==> src/rtl/pwr_rail_monitor.sv <==
`default_nettype none
// ============================================================================
// Module   : pwr_rail_monitor
// Purpose  : PG supervision of sequenced rails with latched fault record
// Revision : 1.0 - initial release
// ============================================================================
module pwr_rail_monitor #(
    parameter int NUM_RAILS  = 6,
    parameter int PG_TIMEOUT = 2000,
    parameter int DEGLITCH   = 4,
    parameter int CNT_W      = 25
) (
    input  logic                 fsm_clk,
    input  logic                 reset_n,
    input  logic [NUM_RAILS-1:0] rail_en,
    input  logic [NUM_RAILS-1:0] pg_in,
    input  logic                 fault_clr,
    output logic [NUM_RAILS-1:0] pg_db,
    output logic                 all_pg,
    output logic                 pwr_fault,
    output logic [NUM_RAILS-1:0] fault_rail,
    output logic [1:0]           fault_code,
    output logic                 req_pwr_off
);

    localparam int c_DG_W = (DEGLITCH > 1) ? $clog2(DEGLITCH) : 1;

    localparam logic [1:0] c_CODE_NONE  = 2'b00;
    localparam logic [1:0] c_CODE_RISE  = 2'b01;
    localparam logic [1:0] c_CODE_DROP  = 2'b10;
    localparam logic [1:0] c_CODE_STUCK = 2'b11;

    typedef enum logic [2:0] {
        S_OFF     = 3'd0,
        S_RAMP_UP = 3'd1,
        S_ON      = 3'd2,
        S_RAMP_DN = 3'd3,
        S_FAULT   = 3'd4
    } rail_state_t;

    logic [NUM_RAILS-1:0] r_sync1;
    logic [NUM_RAILS-1:0] r_sync2;
    logic [NUM_RAILS-1:0] w_in_on;
    logic [NUM_RAILS-1:0] w_in_fault;
    logic [NUM_RAILS-1:0] w_enter_fault;
    logic [1:0]           w_code [NUM_RAILS];
    logic [1:0]           w_first_code;

    logic                 r_all_pg;
    logic                 r_pwr_fault;
    logic [NUM_RAILS-1:0] r_fault_rail;
    logic [1:0]           r_fault_code;
    logic                 r_req_pwr_off;

    always_ff @(posedge fsm_clk or negedge reset_n) begin
        if (!reset_n) begin
            r_sync1 <= '0;
            r_sync2 <= '0;
        end else begin
            r_sync1 <= pg_in;
            r_sync2 <= r_sync1;
        end
    end

    genvar gi;
    generate
        for (gi = 0; gi < NUM_RAILS; gi++) begin : g_rail
            logic [c_DG_W-1:0] r_dg_cnt;
            logic              r_db;
            rail_state_t       r_state;
            rail_state_t       w_state_nxt;
            logic [CNT_W-1:0]  r_timer;
            logic              w_timeout;
            logic [1:0]        w_code_nxt;

            always_ff @(posedge fsm_clk or negedge reset_n) begin
                if (!reset_n) begin
                    r_dg_cnt <= '0;
                    r_db     <= 1'b0;
                end else if (r_sync2[gi] == r_db) begin
                    r_dg_cnt <= '0;
                end else if (r_dg_cnt == c_DG_W'(DEGLITCH - 1)) begin
                    r_db     <= r_sync2[gi];
                    r_dg_cnt <= '0;
                end else begin
                    r_dg_cnt <= r_dg_cnt + c_DG_W'(1);
                end
            end

            assign w_timeout = (r_timer == CNT_W'(PG_TIMEOUT - 1));

            // PG acceptance is checked before enable and timeout in both ramps
            always_comb begin
                w_state_nxt = r_state;
                w_code_nxt  = c_CODE_NONE;
                case (r_state)
                    S_OFF: begin
                        if (rail_en[gi]) w_state_nxt = S_RAMP_UP;
                    end
                    S_RAMP_UP: begin
                        if (r_db) begin
                            w_state_nxt = S_ON;
                        end else if (!rail_en[gi]) begin
                            w_state_nxt = S_RAMP_DN;
                        end else if (w_timeout) begin
                            w_state_nxt = S_FAULT;
                            w_code_nxt  = c_CODE_RISE;
                        end
                    end
                    S_ON: begin
                        if (!rail_en[gi]) begin
                            w_state_nxt = S_RAMP_DN;
                        end else if (!r_db) begin
                            w_state_nxt = S_FAULT;
                            w_code_nxt  = c_CODE_DROP;
                        end
                    end
                    S_RAMP_DN: begin
                        if (!r_db) begin
                            w_state_nxt = S_OFF;
                        end else if (rail_en[gi]) begin
                            w_state_nxt = S_RAMP_UP;
                        end else if (w_timeout) begin
                            w_state_nxt = S_FAULT;
                            w_code_nxt  = c_CODE_STUCK;
                        end
                    end
                    S_FAULT: begin
                        if (fault_clr && !rail_en[gi]) w_state_nxt = S_OFF;
                    end
                    default: w_state_nxt = S_OFF;
                endcase
            end

            always_ff @(posedge fsm_clk or negedge reset_n) begin
                if (!reset_n) begin
                    r_state <= S_OFF;
                    r_timer <= '0;
                end else begin
                    r_state <= w_state_nxt;
                    if (w_state_nxt != r_state) begin
                        r_timer <= '0;
                    end else if (r_state == S_RAMP_UP || r_state == S_RAMP_DN) begin
                        r_timer <= r_timer + CNT_W'(1);
                    end
                end
            end

            assign pg_db[gi]         = r_db;
            assign w_in_on[gi]       = (r_state == S_ON);
            assign w_in_fault[gi]    = (r_state == S_FAULT);
            assign w_enter_fault[gi] = (w_state_nxt == S_FAULT) && (r_state != S_FAULT);
            assign w_code[gi]        = w_code_nxt;
        end
    endgenerate

    // Lowest-indexed newly faulting rail supplies the recorded code
    always_comb begin
        w_first_code = c_CODE_NONE;
        for (int i = NUM_RAILS - 1; i >= 0; i--) begin
            if (w_enter_fault[i]) w_first_code = w_code[i];
        end
    end

    always_ff @(posedge fsm_clk or negedge reset_n) begin
        if (!reset_n) begin
            r_all_pg      <= 1'b0;
            r_pwr_fault   <= 1'b0;
            r_fault_rail  <= '0;
            r_fault_code  <= c_CODE_NONE;
            r_req_pwr_off <= 1'b0;
        end else begin
            r_all_pg    <= &w_in_on;
            r_pwr_fault <= |w_in_fault;
            if (!(|w_in_fault)) begin
                if (|w_enter_fault) begin
                    r_fault_rail  <= w_enter_fault;
                    r_fault_code  <= w_first_code;
                    r_req_pwr_off <= 1'b1;
                end else begin
                    r_fault_rail  <= '0;
                    r_fault_code  <= c_CODE_NONE;
                    r_req_pwr_off <= 1'b0;
                end
            end
        end
    end

    assign all_pg      = r_all_pg;
    assign pwr_fault   = r_pwr_fault;
    assign fault_rail  = r_fault_rail;
    assign fault_code  = r_fault_code;
    assign req_pwr_off = r_req_pwr_off;

endmodule
`default_nettype wire

==> config.mk <==
export PLATFORM = asap7
export DESIGN_NAME = pwr_rail_monitor
export DESIGN_NICKNAME = d
export VERILOG_FILES = /design/src/rtl/pwr_rail_monitor.sv
export SDC_FILE = /design/constraint.sdc
export NUM_CORES = 1
export LEC_CHECK = 0
export ABC_AREA = 1
export BUFFER_PORTS_ARGS = -buffer_cell BUFx2_ASAP7_75t_R
export CORE_MARGIN = 1
export CORE_UTILIZATION = 50
export CORNER = TC
export DETAILED_ROUTE_END_ITERATION = 10
export HOLD_SLACK_MARGIN = 5.0
export PLACE_DENSITY = 0.68
export RECOVER_POWER = 25
export SLEW_MARGIN = 20
export SYNTH_ARGS = -nofsm -noshare
export SYNTH_HDL_FRONTEND = slang
export SYNTH_SLANG_ARGS = --single-unit
==> constraint.sdc <==
# times in ps, capacitances in fF
create_clock -name fsm_clk -period 510 [get_ports fsm_clk]
set_input_delay 76.5 -clock fsm_clk [delete_from_list [all_inputs] [get_ports fsm_clk]]
set_output_delay 76.5 -clock fsm_clk [all_outputs]
set_load 2 [all_outputs]
==> asap7_excerpts/config.mk <==
# Some lines of asap7/config.mk
# The design's config.mk overrides what is set with ?=.
export DONT_USE_CELLS          = *x1p*_ASAP7* *xp*_ASAP7*
export DONT_USE_CELLS          += SDF* ICG*
export MIN_ROUTING_LAYER       ?= M2
export MIN_CLK_ROUTING_LAYER   ?= M4
export MAX_ROUTING_LAYER       ?= M7
==> asap7_excerpts/tech.lef <==
# Some lines of asap7/lef/asap7_tech_1x_201209.lef
LAYER M2
  TYPE ROUTING ;
  DIRECTION HORIZONTAL ;
  WIDTH 0.018 ;
  PITCH 0.045 0.036 ;
END M2
LAYER M3
  TYPE ROUTING ;
  DIRECTION VERTICAL ;
  PITCH 0.036 ;
  WIDTH 0.018 ;
END M3
LAYER M4
  TYPE ROUTING ;
  DIRECTION HORIZONTAL ;
  PITCH 0.048 ;
  WIDTH 0.024 ;
END M4
LAYER M5
  TYPE ROUTING ;
  DIRECTION VERTICAL ;
  PITCH 0.048 ;
  WIDTH 0.024 ;
END M5
LAYER M6
  TYPE ROUTING ;
  DIRECTION HORIZONTAL ;
  PITCH 0.064 ;
  WIDTH 0.032 ;
END M6
LAYER M7
  TYPE ROUTING ;
  DIRECTION VERTICAL ;
  PITCH 0.064 ;
  WIDTH 0.032 ;
  TYPE ROUTING ;
  DIRECTION VERTICAL ;
END M7
# Some lines of asap7/lef/asap7sc7p5t_28_R_1x_220121a.lef
SITE asap7sc7p5t
  CLASS CORE ;
  SIZE 0.054 BY 0.270 ;
END asap7sc7p5t
==> asap7_excerpts/setRC.tcl <==
# Some lines of asap7/setRC.tcl
# Resistance in kohm and capacitance in fF, per um of wire. Final timing uses extracted values instead.
set_layer_rc -layer M2 -resistance 4.62311E-02 -capacitance 1.84542E-01
set_layer_rc -layer M3 -resistance 3.63251E-02 -capacitance 1.53955E-01
set_layer_rc -layer M4 -resistance 2.03083E-02 -capacitance 1.89434E-01
set_layer_rc -layer M5 -resistance 1.93005E-02 -capacitance 1.71593E-01
set_layer_rc -layer M6 -resistance 1.18619E-02 -capacitance 1.76146E-01
set_layer_rc -layer M7 -resistance 1.25311E-02 -capacitance 1.47030E-01
set_wire_rc -signal -resistance 3.23151E-02 -capacitance 1.73323E-01
set_wire_rc -clock -resistance 5.13971E-02 -capacitance 1.44549E-01
==> asap7_excerpts/cells.lib <==
/* Excerpt of the cell library that the flow read, with its values unchanged. Cells: for some kinds
   of gate, the type with the most total area after synthesis. It also covers part of the worst
   setup path after synthesis. Delay tables are given for some arcs of that path. Further tables are
   examples, with their first few index points only. Units and nominal conditions, the same in each
   file, are given once. Everything else is left out. */
/* asap7/lib/NLDM/asap7sc7p5t_AO_RVT_TT_nldm_211120.lib.gz */
library (asap7sc7p5t_AO_RVT_TT_nldm_211120) {
  delay_model : table_lookup;
  capacitive_load_unit (1,ff);
  leakage_power_unit : "1pW";
  time_unit : "1ps";
  voltage_unit : "1V";
  input_threshold_pct_fall : 50;
  input_threshold_pct_rise : 50;
  nom_temperature : 25;
  nom_voltage : 0.7;
  output_threshold_pct_fall : 50;
  output_threshold_pct_rise : 50;
  slew_lower_threshold_pct_fall : 10;
  slew_lower_threshold_pct_rise : 10;
  slew_upper_threshold_pct_fall : 90;
  slew_upper_threshold_pct_rise : 90;
  operating_conditions (PVT_0P7V_25C) {
    process : 1;
    temperature : 25;
    voltage : 0.7;
  }
  lu_table_template (delay_template_7x7_x1) {
    variable_1 : input_net_transition;
    variable_2 : total_output_net_capacitance;
  }
  cell (AOI21x1_ASAP7_75t_R) {
    area : 0.11664;
    pin (Y) {
      direction : output;
      function : "(!A1 * !B) + (!A2 * !B)";
      max_capacitance : 23.04;
      timing () {
        related_pin : "A1";
        timing_sense : negative_unate;
        timing_type : combinational;
        cell_rise (delay_template_7x7_x1) {
          index_1 ("5, 10, 20, 40, 80, 160, 320");
          index_2 ("0.36, 0.72, 1.44, 2.88, 5.76, 11.52, 23.04");
          values ( \
            "8.22399, 9.76198, 12.7172, 18.4167, 29.631, 51.928, 96.4664", \
            "9.4793, 11.0027, 13.9756, 19.7324, 31.0021, 53.3398, 97.9314", \
            "11.3523, 13.1862, 16.4899, 22.2574, 33.635, 56.0495, 100.545", \
            "14.0244, 16.2676, 20.1967, 27.066, 38.7575, 61.2457, 105.968", \
            "17.652, 20.5983, 25.655, 34.1031, 48.176, 71.9546, 116.575", \
            "22.6712, 26.352, 33.1994, 44.1674, 61.6613, 90.2957, 138.16", \
            "30.0148, 35.0415, 43.6457, 58.3242, 81.2766, 117.094, 175.025" \
          );
        }
      }
    }
    pin (A1) {
      direction : input;
      capacitance : 1.11252;
    }
    pin (A2) {
      direction : input;
      capacitance : 0.963289;
    }
    pin (B) {
      direction : input;
      capacitance : 1.13437;
    }
  }
}
/* asap7/lib/NLDM/asap7sc7p5t_INVBUF_RVT_TT_nldm_220122.lib.gz */
library (asap7sc7p5t_INVBUF_RVT_TT_nldm_211120) {
  lu_table_template (delay_template_7x7_x1) {
    variable_1 : input_net_transition;
    variable_2 : total_output_net_capacitance;
  }
  cell (INVx4_ASAP7_75t_R) {
    area : 0.08748;
    pin (Y) {
      direction : output;
      function : "!A";
      max_capacitance : 184.32;
      timing () {
        related_pin : "A";
        timing_sense : negative_unate;
        timing_type : combinational;
        cell_rise (delay_template_7x7_x1) {
          index_1 ("5, 10, 20, 40, 80, 160, 320");
          index_2 ("2.88, 5.76, 11.52, 23.04, 46.08, 92.16, 184.32");
          values ( \
            "6.55403, 9.49216, 15.3197, 26.7619, 49.6712, 95.5237, 187.193", \
            "8.37148, 11.3026, 17.0486, 28.6026, 51.5135, 97.305, 188.964", \
            "11.1416, 14.9496, 20.9625, 32.5006, 55.386, 101.008, 192.745", \
            "14.9641, 20.2065, 28.0286, 40.0879, 62.8896, 108.81, 200.505", \
            "20.1329, 27.3178, 38.2356, 54.0581, 77.8081, 123.72, 214.89", \
            "27.1464, 37.1948, 52.3909, 74.2495, 105.985, 154.366, 245.071", \
            "36.9191, 50.6586, 71.3231, 102.13, 146.419, 210.227, 306.471" \
          );
        }
      }
    }
    pin (A) {
      direction : input;
      capacitance : 2.33645;
    }
  }
}
/* asap7/lib/NLDM/asap7sc7p5t_SEQ_RVT_TT_nldm_220123.lib */
library (asap7sc7p5t_SEQ_RVT_TT_nldm_220123) {
  lu_table_template (delay_template_7x7) {
    variable_1 : input_net_transition;
    variable_2 : total_output_net_capacitance;
  }
  power_lut_template (passive_power_template_7x1) {
    variable_1 : input_transition_time;
  }
  cell (DFFASRHQNx1_ASAP7_75t_R) {
    area : 0.37908;
    leakage_power () {
      value : 288.555;
    }
    pin (QN) {
      direction : output;
      function : "IQN";
      max_capacitance : 46.08;
      timing () {
        related_pin : "CLK";
        timing_sense : non_unate;
        timing_type : rising_edge;
        cell_fall (delay_template_7x7) {
          index_1 ("5, 10, 20, 40, 80, 160, 320");
          index_2 ("0.72, 1.44, 2.88, 5.76, 11.52, 23.04, 46.08");
          values ( \
            "52.3163, 58.133, 67.2161, 80.6453, 102.26, 141.037, 216.121", \
            "54.0278, 59.8579, 68.9454, 82.3745, 103.994, 142.767, 217.848", \
            "57.3852, 63.2169, 72.3062, 85.7377, 107.359, 146.133, 221.215", \
            "63.0432, 68.8819, 77.9739, 91.4094, 113.046, 151.79, 226.828", \
            "71.2421, 77.1001, 86.1947, 99.6339, 121.274, 160.028, 235.072", \
            "82.509, 88.3227, 97.4044, 110.844, 132.466, 171.227, 246.26", \
            "97.6352, 103.419, 112.47, 125.896, 147.549, 186.348, 261.403" \
          );
        }
      }
    }
    pin (CLK) {
      direction : input;
      capacitance : 0.462899;
      internal_power () {
        when : "(!D * !RESETN * !SETN * !QN)";
        rise_power (passive_power_template_7x1) {
          index_1 ("5, 10");
          values ( \
            "0.267014, 0.264108" \
          );
        }
      }
    }
    pin (D) {
      direction : input;
      capacitance : 0.561679;
    }
    pin (RESETN) {
      direction : input;
      capacitance : 0.73979;
    }
    pin (SETN) {
      direction : input;
      capacitance : 1.07945;
    }
    ff (IQN,IQNN) {
      clear : "!SETN";
      clocked_on : "CLK";
      next_state : "!D";
      preset : "!RESETN";
    }
  }
}
/* asap7/lib/NLDM/asap7sc7p5t_SIMPLE_RVT_TT_nldm_211120.lib.gz */
library (asap7sc7p5t_SIMPLE_RVT_TT_nldm_211120) {
  power_lut_template (power_template_7x7_x1) {
    variable_1 : input_transition_time;
    variable_2 : total_output_net_capacitance;
  }
  cell (NAND3x1_ASAP7_75t_R) {
    area : 0.16038;
    leakage_power () {
      value : 116.986;
    }
    pin (Y) {
      direction : output;
      function : "(!A) + (!B) + (!C)";
      max_capacitance : 46.08;
      internal_power () {
        related_pin : "C";
        rise_power (power_template_7x7_x1) {
          index_1 ("5, 10");
          index_2 ("0.72, 1.44");
          values ( \
            "0.497539, 0.49749", \
            "0.488128, 0.490475" \
          );
        }
      }
    }
    pin (A) {
      direction : input;
      capacitance : 1.29358;
    }
    pin (B) {
      direction : input;
      capacitance : 1.26033;
    }
    pin (C) {
      direction : input;
      capacitance : 1.208;
    }
  }
  cell (NOR2x1_ASAP7_75t_R) {
    area : 0.08748;
    leakage_power () {
      value : 82.0628;
    }
    pin (Y) {
      direction : output;
      function : "(!A * !B)";
      max_capacitance : 46.08;
    }
    pin (A) {
      direction : input;
      capacitance : 1.00136;
    }
    pin (B) {
      direction : input;
      capacitance : 1.01718;
    }
  }
}
# --- Word-level counts from Yosys, hierarchy flattened ---
# Cells that the tools add are included.
word_totals:
  reg_bits: 209
  input_bits: 15
  output_inout_bits: 17
  word_cells: 301
classes:
  n_addsub: 12
  n_eq_ne: 60
  n_mux: 147
  n_bitwise: 6
  reduce_logical: 45
op_table:
  columns: ["cell", "n"]
  rows:
  - ["$mux W25", 12]
  - ["$mux W3", 54]
  - ["$add A25 B1 Y25 const B", 6]
  - ["$eq A25 B11 Y1 const B", 6]
  - ["$mux W2", 49]
  - ["$pmux W3 S5", 6]
  - ["$eq A3 B2 Y1 const B", 12]
  - ["$eq A3 B3 Y1 const B", 12]
  - ["$pmux W2 S3", 6]
  - ["$mux W1", 19]
  - ["$eq A3 B1 Y1 const B", 6]
  - ["$logic_not A3 Y1", 6]
  - ["$ne A3 B3 Y1", 6]
  - ["$ne A3 B3 Y1 const B", 6]
  - ["$add A2 B1 Y2 const B", 6]
  - ["$eq A2 B2 Y1 const B", 6]
  - ["$logic_and A1 B1 Y1", 12]
  - ["$reduce_and A2 Y1", 6]
  - ["$reduce_bool A2 Y1", 6]
  - ["$reduce_or A6 Y1", 2]
  - ["$eq A1 B1 Y1", 6]
  - ["$logic_not A1 Y1", 6]
  - ["$logic_or A1 B1 Y1", 6]
  - ["$mux W6", 1]
  - ["2 further kinds", 7]

# --- Logic depth before layout (Yosys ltp) ---
depth:
  ltp_word: 14
  depth_mapped: 15
  ltp_nobuf: 13

# --- Worst setup path after synthesis ---
# OpenSTA, ideal clock, no wires.
synth_path:
  kind: "flip-flop to flip-flop"
  from: "reg g_rail[2].r_state[2]"
  to: "reg g_rail[2].r_timer[19]"
  setup_time_ps: 20.6
  arrival_time_ps: 340.4
  path_slack_ps: 149.1
  path_stages_with_launch: 13
  n_path_buf: 1
  period_less_slack_ps: 360.9
  cell_sequence: "DFFASRHQNx1 INVx3 NOR2x2 INVx4 NOR2x2 NAND2x1 INVx2 AO21x1 AOI21x1 OAI21x1 NOR3x2 BUFx6f AND3x1"
synth_via:
  elab_chain_cells: 6
  elab_cells_between_ends: 19
synth_lines:
  columns: ["element", "line", "source"]
  rows:
  - ["from (decl)", "70", "rail_state_t r_state;"]
  - ["from (signal assigned)", "140", "r_state <= w_state_nxt;"]
  - ["$mux W3", "105, 123", null]
  - ["$mux W3 (on tied branches)", "121, 103", null]
  - ["$mux W3 (on tied branches)", "119, 101", null]
  - ["$pmux W3 S5", "96", "case (r_state)"]
  - ["$ne A3 B3 Y1", "141", "if (w_state_nxt != r_state) begin"]
  - ["$mux W25 / $reduce_bool A2 Y1 (equally long branches)", null, null]
  - ["to (signal assigned)", "144", "r_timer <= r_timer + CNT_W'(1);"]
  - ["to (decl)", "72", "logic [CNT_W-1:0] r_timer;"]
# Several ways; a longest one is shown, not always the timed one.
# A chain may end at the register's enable or synchronous reset.

# --- Worst setup path after layout ---
layout_path:
  from: "reg g_rail[2].r_state[2]"
  to: "reg g_rail[2].r_timer[23]"
# The elaborated chain is that of the path after synthesis.

# --- Use of the excerpt's cells after synthesis ---
synth_cell_usage:
  columns: ["lib_cell", "n", "area_um2"]
  rows:
  - ["DFFASRHQNx1", 209, 79.228]
  - ["NAND3x1", 108, 17.321]
  - ["NOR2x1", 166, 14.522]
  - ["AOI21x1", 39, 4.549]
  - ["INVx4", 1, 0.087]
  - ["other types (36)", 997, 90.863]
  - ["all cells", 1520, 206.569]

# --- Worst setup path after synthesis, arc by arc ---
# OpenSTA, ideal clock, no wires.
synth_path_start:
  kind: "flip-flop to flip-flop"
  launch_clock_arrival_ps: 0.0
synth_path_arcs:
  columns: ["lib_cell", "arc", "edges", "in_slew_ps", "fanout", "load_fF", "cell_delay_ps"]
  rows:
  - ["DFFASRHQNx1", "CLK->QN", "rise->fall", 0.0, 4, 5.07, 75.7]
  - ["INVx3", "A->Y", "fall->rise", 52.1, 3, 3.23, 19.7]
  - ["NOR2x2", "B->Y", "rise->fall", 22.5, 6, 5.95, 21.1]
  - ["INVx4", "A->Y", "fall->rise", 34.4, 6, 5.17, 17.8]
  - ["NOR2x2", "B->Y", "rise->fall", 20.3, 2, 1.46, 11.9]
  - ["NAND2x1", "B->Y", "fall->rise", 15.2, 1, 1.19, 13.9]
  - ["INVx2", "A->Y", "rise->fall", 18.4, 3, 2.29, 11.2]
  - ["AO21x1", "B->Y", "fall->fall", 11.9, 2, 1.68, 26.5]
  - ["AOI21x1", "A1->Y", "fall->rise", 16.1, 5, 4.44, 27.4]
  - ["OAI21x1", "B->Y", "rise->fall", 46.0, 1, 2.66, 25.3]
  - ["NOR3x2", "A->Y", "fall->rise", 29.4, 9, 10.78, 35.5]
  - ["BUFx6f", "A->Y", "rise->rise", 56.7, 10, 5.78, 30.1]
  - ["AND3x1", "B->Y", "rise->rise", 14.3, 1, 0.56, 24.3]
synth_capture:
  arrival_time_ps: 340.4
  t_required_ps: 489.4
  path_slack_ps: 149.1

==> qor.tcl <==
set qor(cp-start-kind) {register}
set qor(floorplan.initialDensity_pct) 51.1
set qor(combinational_share_of_power_pct) 48.7
set qor(number_of_maximum_capacitance_constraint_violations) 0
set qor(crit_fanout) 27
set qor(vias) 13200
set qor(yosys_warnings) 1
set qor(cts_htree_levels) 1
set qor(critical_path.endpoint) {g_rail[2].r_timer[23]$_DFFE_PN0P_}
set qor(first_iter_violations) 289
set qor(post-synth-top-area-fraction_pct) 38.4
set qor(grt_util_all_layers_pct) 8.46
set qor(globalRoute.totalOverflow) 0
set qor(vdd_drop_max_uv) 4550
set qor(portion_of_the_clock_cycle_consumed_by_the_worst_path_in_the_final_layout_pct) 84.6
set qor(postLayoutCoreUtil_pct) 56.7
set qor(clock_power_share_pct) 26.2
set qor(syn_to_final_growth_pct) 11.0
set qor(detailroute.wirelength.m3_mm) 1.78
set qor(yosys_register_bits) 209
set qor(post_cts_setup_buffers) 0
set qor(globalplace.congestion) 0.555
set qor(clock_sink_count) 209
set qor(placeableCoreArea_um2) 405
set qor(post_synth_inst_count) 1520
set qor(hpwl_mm) 2.51
set qor(diodes) 0
set qor(wire_length_of_the_first_global_routing_pass_mm) 5.83
set qor(core.rowCount) 74
set qor(p_int_mw) 0.947
set qor(m4RoutedLength_um) 187
set qor(die_area_um2) 498
set qor(mappedNetlistArea_um2) 207
set qor(achievable-frequency_mhz) 2320
set qor(criticalPathCategory) {register to register}
set qor(clock-skew-final_ps) 9.40
set qor(route.detailed.drc) 0
set qor(report.final.slew_viol_count) 0
set qor(rr_worst_depth) 10
set qor(setup_viol_count_final) 0
set qor(endpoint_kind) {register}
set qor(min-delay-path-class) {primary input to register}
set qor(fin_nets) 1798
set qor(worstPathRequired_ps) 589
set qor(synth.distinct_cells) 41
set qor(floorplan.die.width_um) 22.3
set qor(p_switching_mw) 0.889
set qor(route.detailed.wl_per_inst_um) 1.77
set qor(ctsRootBufferMaster) {BUFx4}
set qor(worst_margin_pin_slew_ps) 306
set qor(r2r_end) {g_rail[2].r_timer[23]$_DFFE_PN0P_}
set qor(clkLatencyLatePin_ps) 104
set qor(layout.cells.most_common) {INVx1}
set qor(vertical_die_dimension_um) 22.3
set qor(drt_pass1_iterations) 4
set qor(clock_transition_time_at_the_flip_flop_clock_pins_of_the_worst_setup_and_hold_paths_ps) 15
set qor(design.portCount) 32
set qor(critical_path.startpoint) {g_rail[2].r_state[2]$_DFF_PN0_}
set qor(crit_arrival_ps) 511
set qor(final_setup_tns_ps) 0
set qor(cts_max_path_buffers) 3
set qor(viasPerCell) 6.74
set qor(async_flop_share_pct) 100
set qor(fillCellCount) 2205
set qor(antenna_violating_nets_post_route) 0
set qor(postRouteWirelength_mm) 3.46
set qor(cellLeakagePower_nw) 159
set qor(switching_share_pct) 48.4
set qor(relSlewSlack_pct) 4.29
set qor(first_global_vias) 12600
set qor(worst_r2r_startpoint) {g_rail[2].r_state[2]$_DFF_PN0_}
set qor(post_synthesis_sequential_area_ratio_pct) 38.4
set qor(clock_tree_from_tritoncts) {done}
set qor(cts_buffers) 29
set qor(final_layout_size_suffix_gt1_share_pct) 18.4
set qor(layout_common_cells) {212 x INVx1, 209 x DFFASRHQNx1, 209 x TIEHIx1}
set qor(power-per-cell-area_nw_per_um2) 8010
set qor(port_buffers) 31
set qor(hold_viol) 0
set qor(syn_area_per_cell_um2) 0.136
set qor(rsz0062_at_grt) {false}
set qor(ff2ff_setup_slack_ps) 79
set qor(synth_flop_cell) {DFFASRHQNx1}
set qor(netlist.top_cell.by_area) {DFFASRHQNx1}
set qor(post_layout_min_period_ps) 431
set qor(power_frac_seq_pct) 25.1
set qor(detail_route.wirelength.m2_mm) 1.41
set qor(grt_start_max_net_pins) 112
set qor(status) {completed}
set qor(post_synth_main_area_contributors) {DFFASRHQNx1 38%, NAND3x1 8.4%, NAND2x1 8.2%}
set qor(timing.hold.worst_path_depth) 3
## area by class of cell
cell class | instances | area (um2) | share of cell area (%)
Multi-Input combinational cell | 1040 | 113 | 49.2
Sequential cell | 209 | 79.2 | 34.5
Inverter | 223 | 9.96 | 4.34
Tie cell | 209 | 9.14 | 3.99
Clock buffer | 50 | 7.93 | 3.46
Timing Repair Buffer | 71 | 5.50 | 2.40
Tap cell | 148 | 4.32 | 1.88
Clock inverter | 3 | 0.467 | 0.203
## worst min path at each step
| stage | from | to | slack (ps) |
|---|---|---|---|
| 2_1_floorplan | r_sync1[0]$_DFF_PN0_ | r_sync2[0]$_DFF_PN0_ | 47 |
| 3_3_place_gp | r_sync1[1]$_DFF_PN0_ | r_sync2[1]$_DFF_PN0_ | 47 |
| 3_5_place_dp | r_sync1[1]$_DFF_PN0_ | r_sync2[1]$_DFF_PN0_ | 47 |
| 4_1_cts | reset_n | g_rail[5].r_timer[2]$_DFFE_PN0P_ | 8 |
| 5_1_grt | rail_en[4] | g_rail[4].r_state[2]$_DFF_PN0_ | 5 |
| 6_report | rail_en[4] | g_rail[4].r_state[2]$_DFF_PN0_ | 13 |
## registers in the layout (all words and copies together), names as in the netlist
| register | count |
|---|---|
| all_pg | 1 |
| fault_code | 2 |
| fault_rail | 6 |
| g_rail.r_db | 6 |
| g_rail.r_dg_cnt | 12 |
| g_rail.r_state | 18 |
| g_rail.r_timer | 150 |
| pwr_fault | 1 |
| r_sync1 | 6 |
| r_sync2 | 6 |
| req_pwr_off | 1 |
## cell usage after synthesis, types with 10 or more instances
master         n
BUFx2         26
OR4x1         20
AO21x1        49
NOR2x1       166
INVx1        213
NAND3x1      108
OR3x1         54
AND4x1        22
OAI21x1       46
AND3x1       107
AND2x2        62
NOR3x1        20
DFFASRHQNx1  209
OR2x2         10
NAND2x1      193
BUFx3         10
AOI21x1       39
OA21x2        15
XOR2x2        80
## kinds of logic after synthesis
| family | synth area share [%] |
|---|---|
| AO/OA/AOI/OAI | 8.73 |
| XOR/XNOR | 6.91 |
| buffers and inverters | 7.03 |
| flip-flops | 38.4 |
| other | 0.0212 |
| AND/OR/NAND/NOR | 39.0 |
## repair_timing
action	4_1_cts	5_1_grt
hold buffers	20	2
gates resized for setup	0	0
endpoints found under the hold margin	67	45
## through the flow
stage                     instance area [um2]  setup WS, ps  total power, mW  cells  hold slack, ps
after detailed placement                  219          82.1             1.37   1877            47.3
after global placement                    219          91.6             1.36   1877            46.8
after global routing                      229          59.0             1.91   1953            5.48
after floorplan                           216           149             1.32   1728            46.6
after CTS                                 229          80.6             1.85   1950            8.15
final                                     229          78.6             1.84   1953            12.8
## layer usage
metal	part of all wire (%)	track usage, %
M7	0	0
M6	0.058	0
M5	2.6	1.55
M4	5.4	1.38
M3	51	18.2
M2	41	19.9
## worst max-delay path: stages (launching register included)
cell and delay (ps):
DFFASRHQNx1 83, INVx3 21, NOR2x2 39, NAND2x1 40, NOR2x1 20, AO21x1 28, AOI21x1 30, OAI21x1 27
NOR3x2 61, INVx1 33, NOR2x1 17
## power groups by stage
stage | Sequential, mW | Clock (mW) | Combinational [mW]
6_report | 0.461 | 0.480 | 0.894
5_1_grt | 0.466 | 0.507 | 0.942
4_1_cts | 0.461 | 0.489 | 0.901
3_5_place_dp | 0.469 | 0 | 0.897
3_3_place_gp | 0.468 | 0 | 0.889
2_1_floorplan | 0.455 | 0 | 0.868
Note: power is estimated with default switching activity, not from simulation.
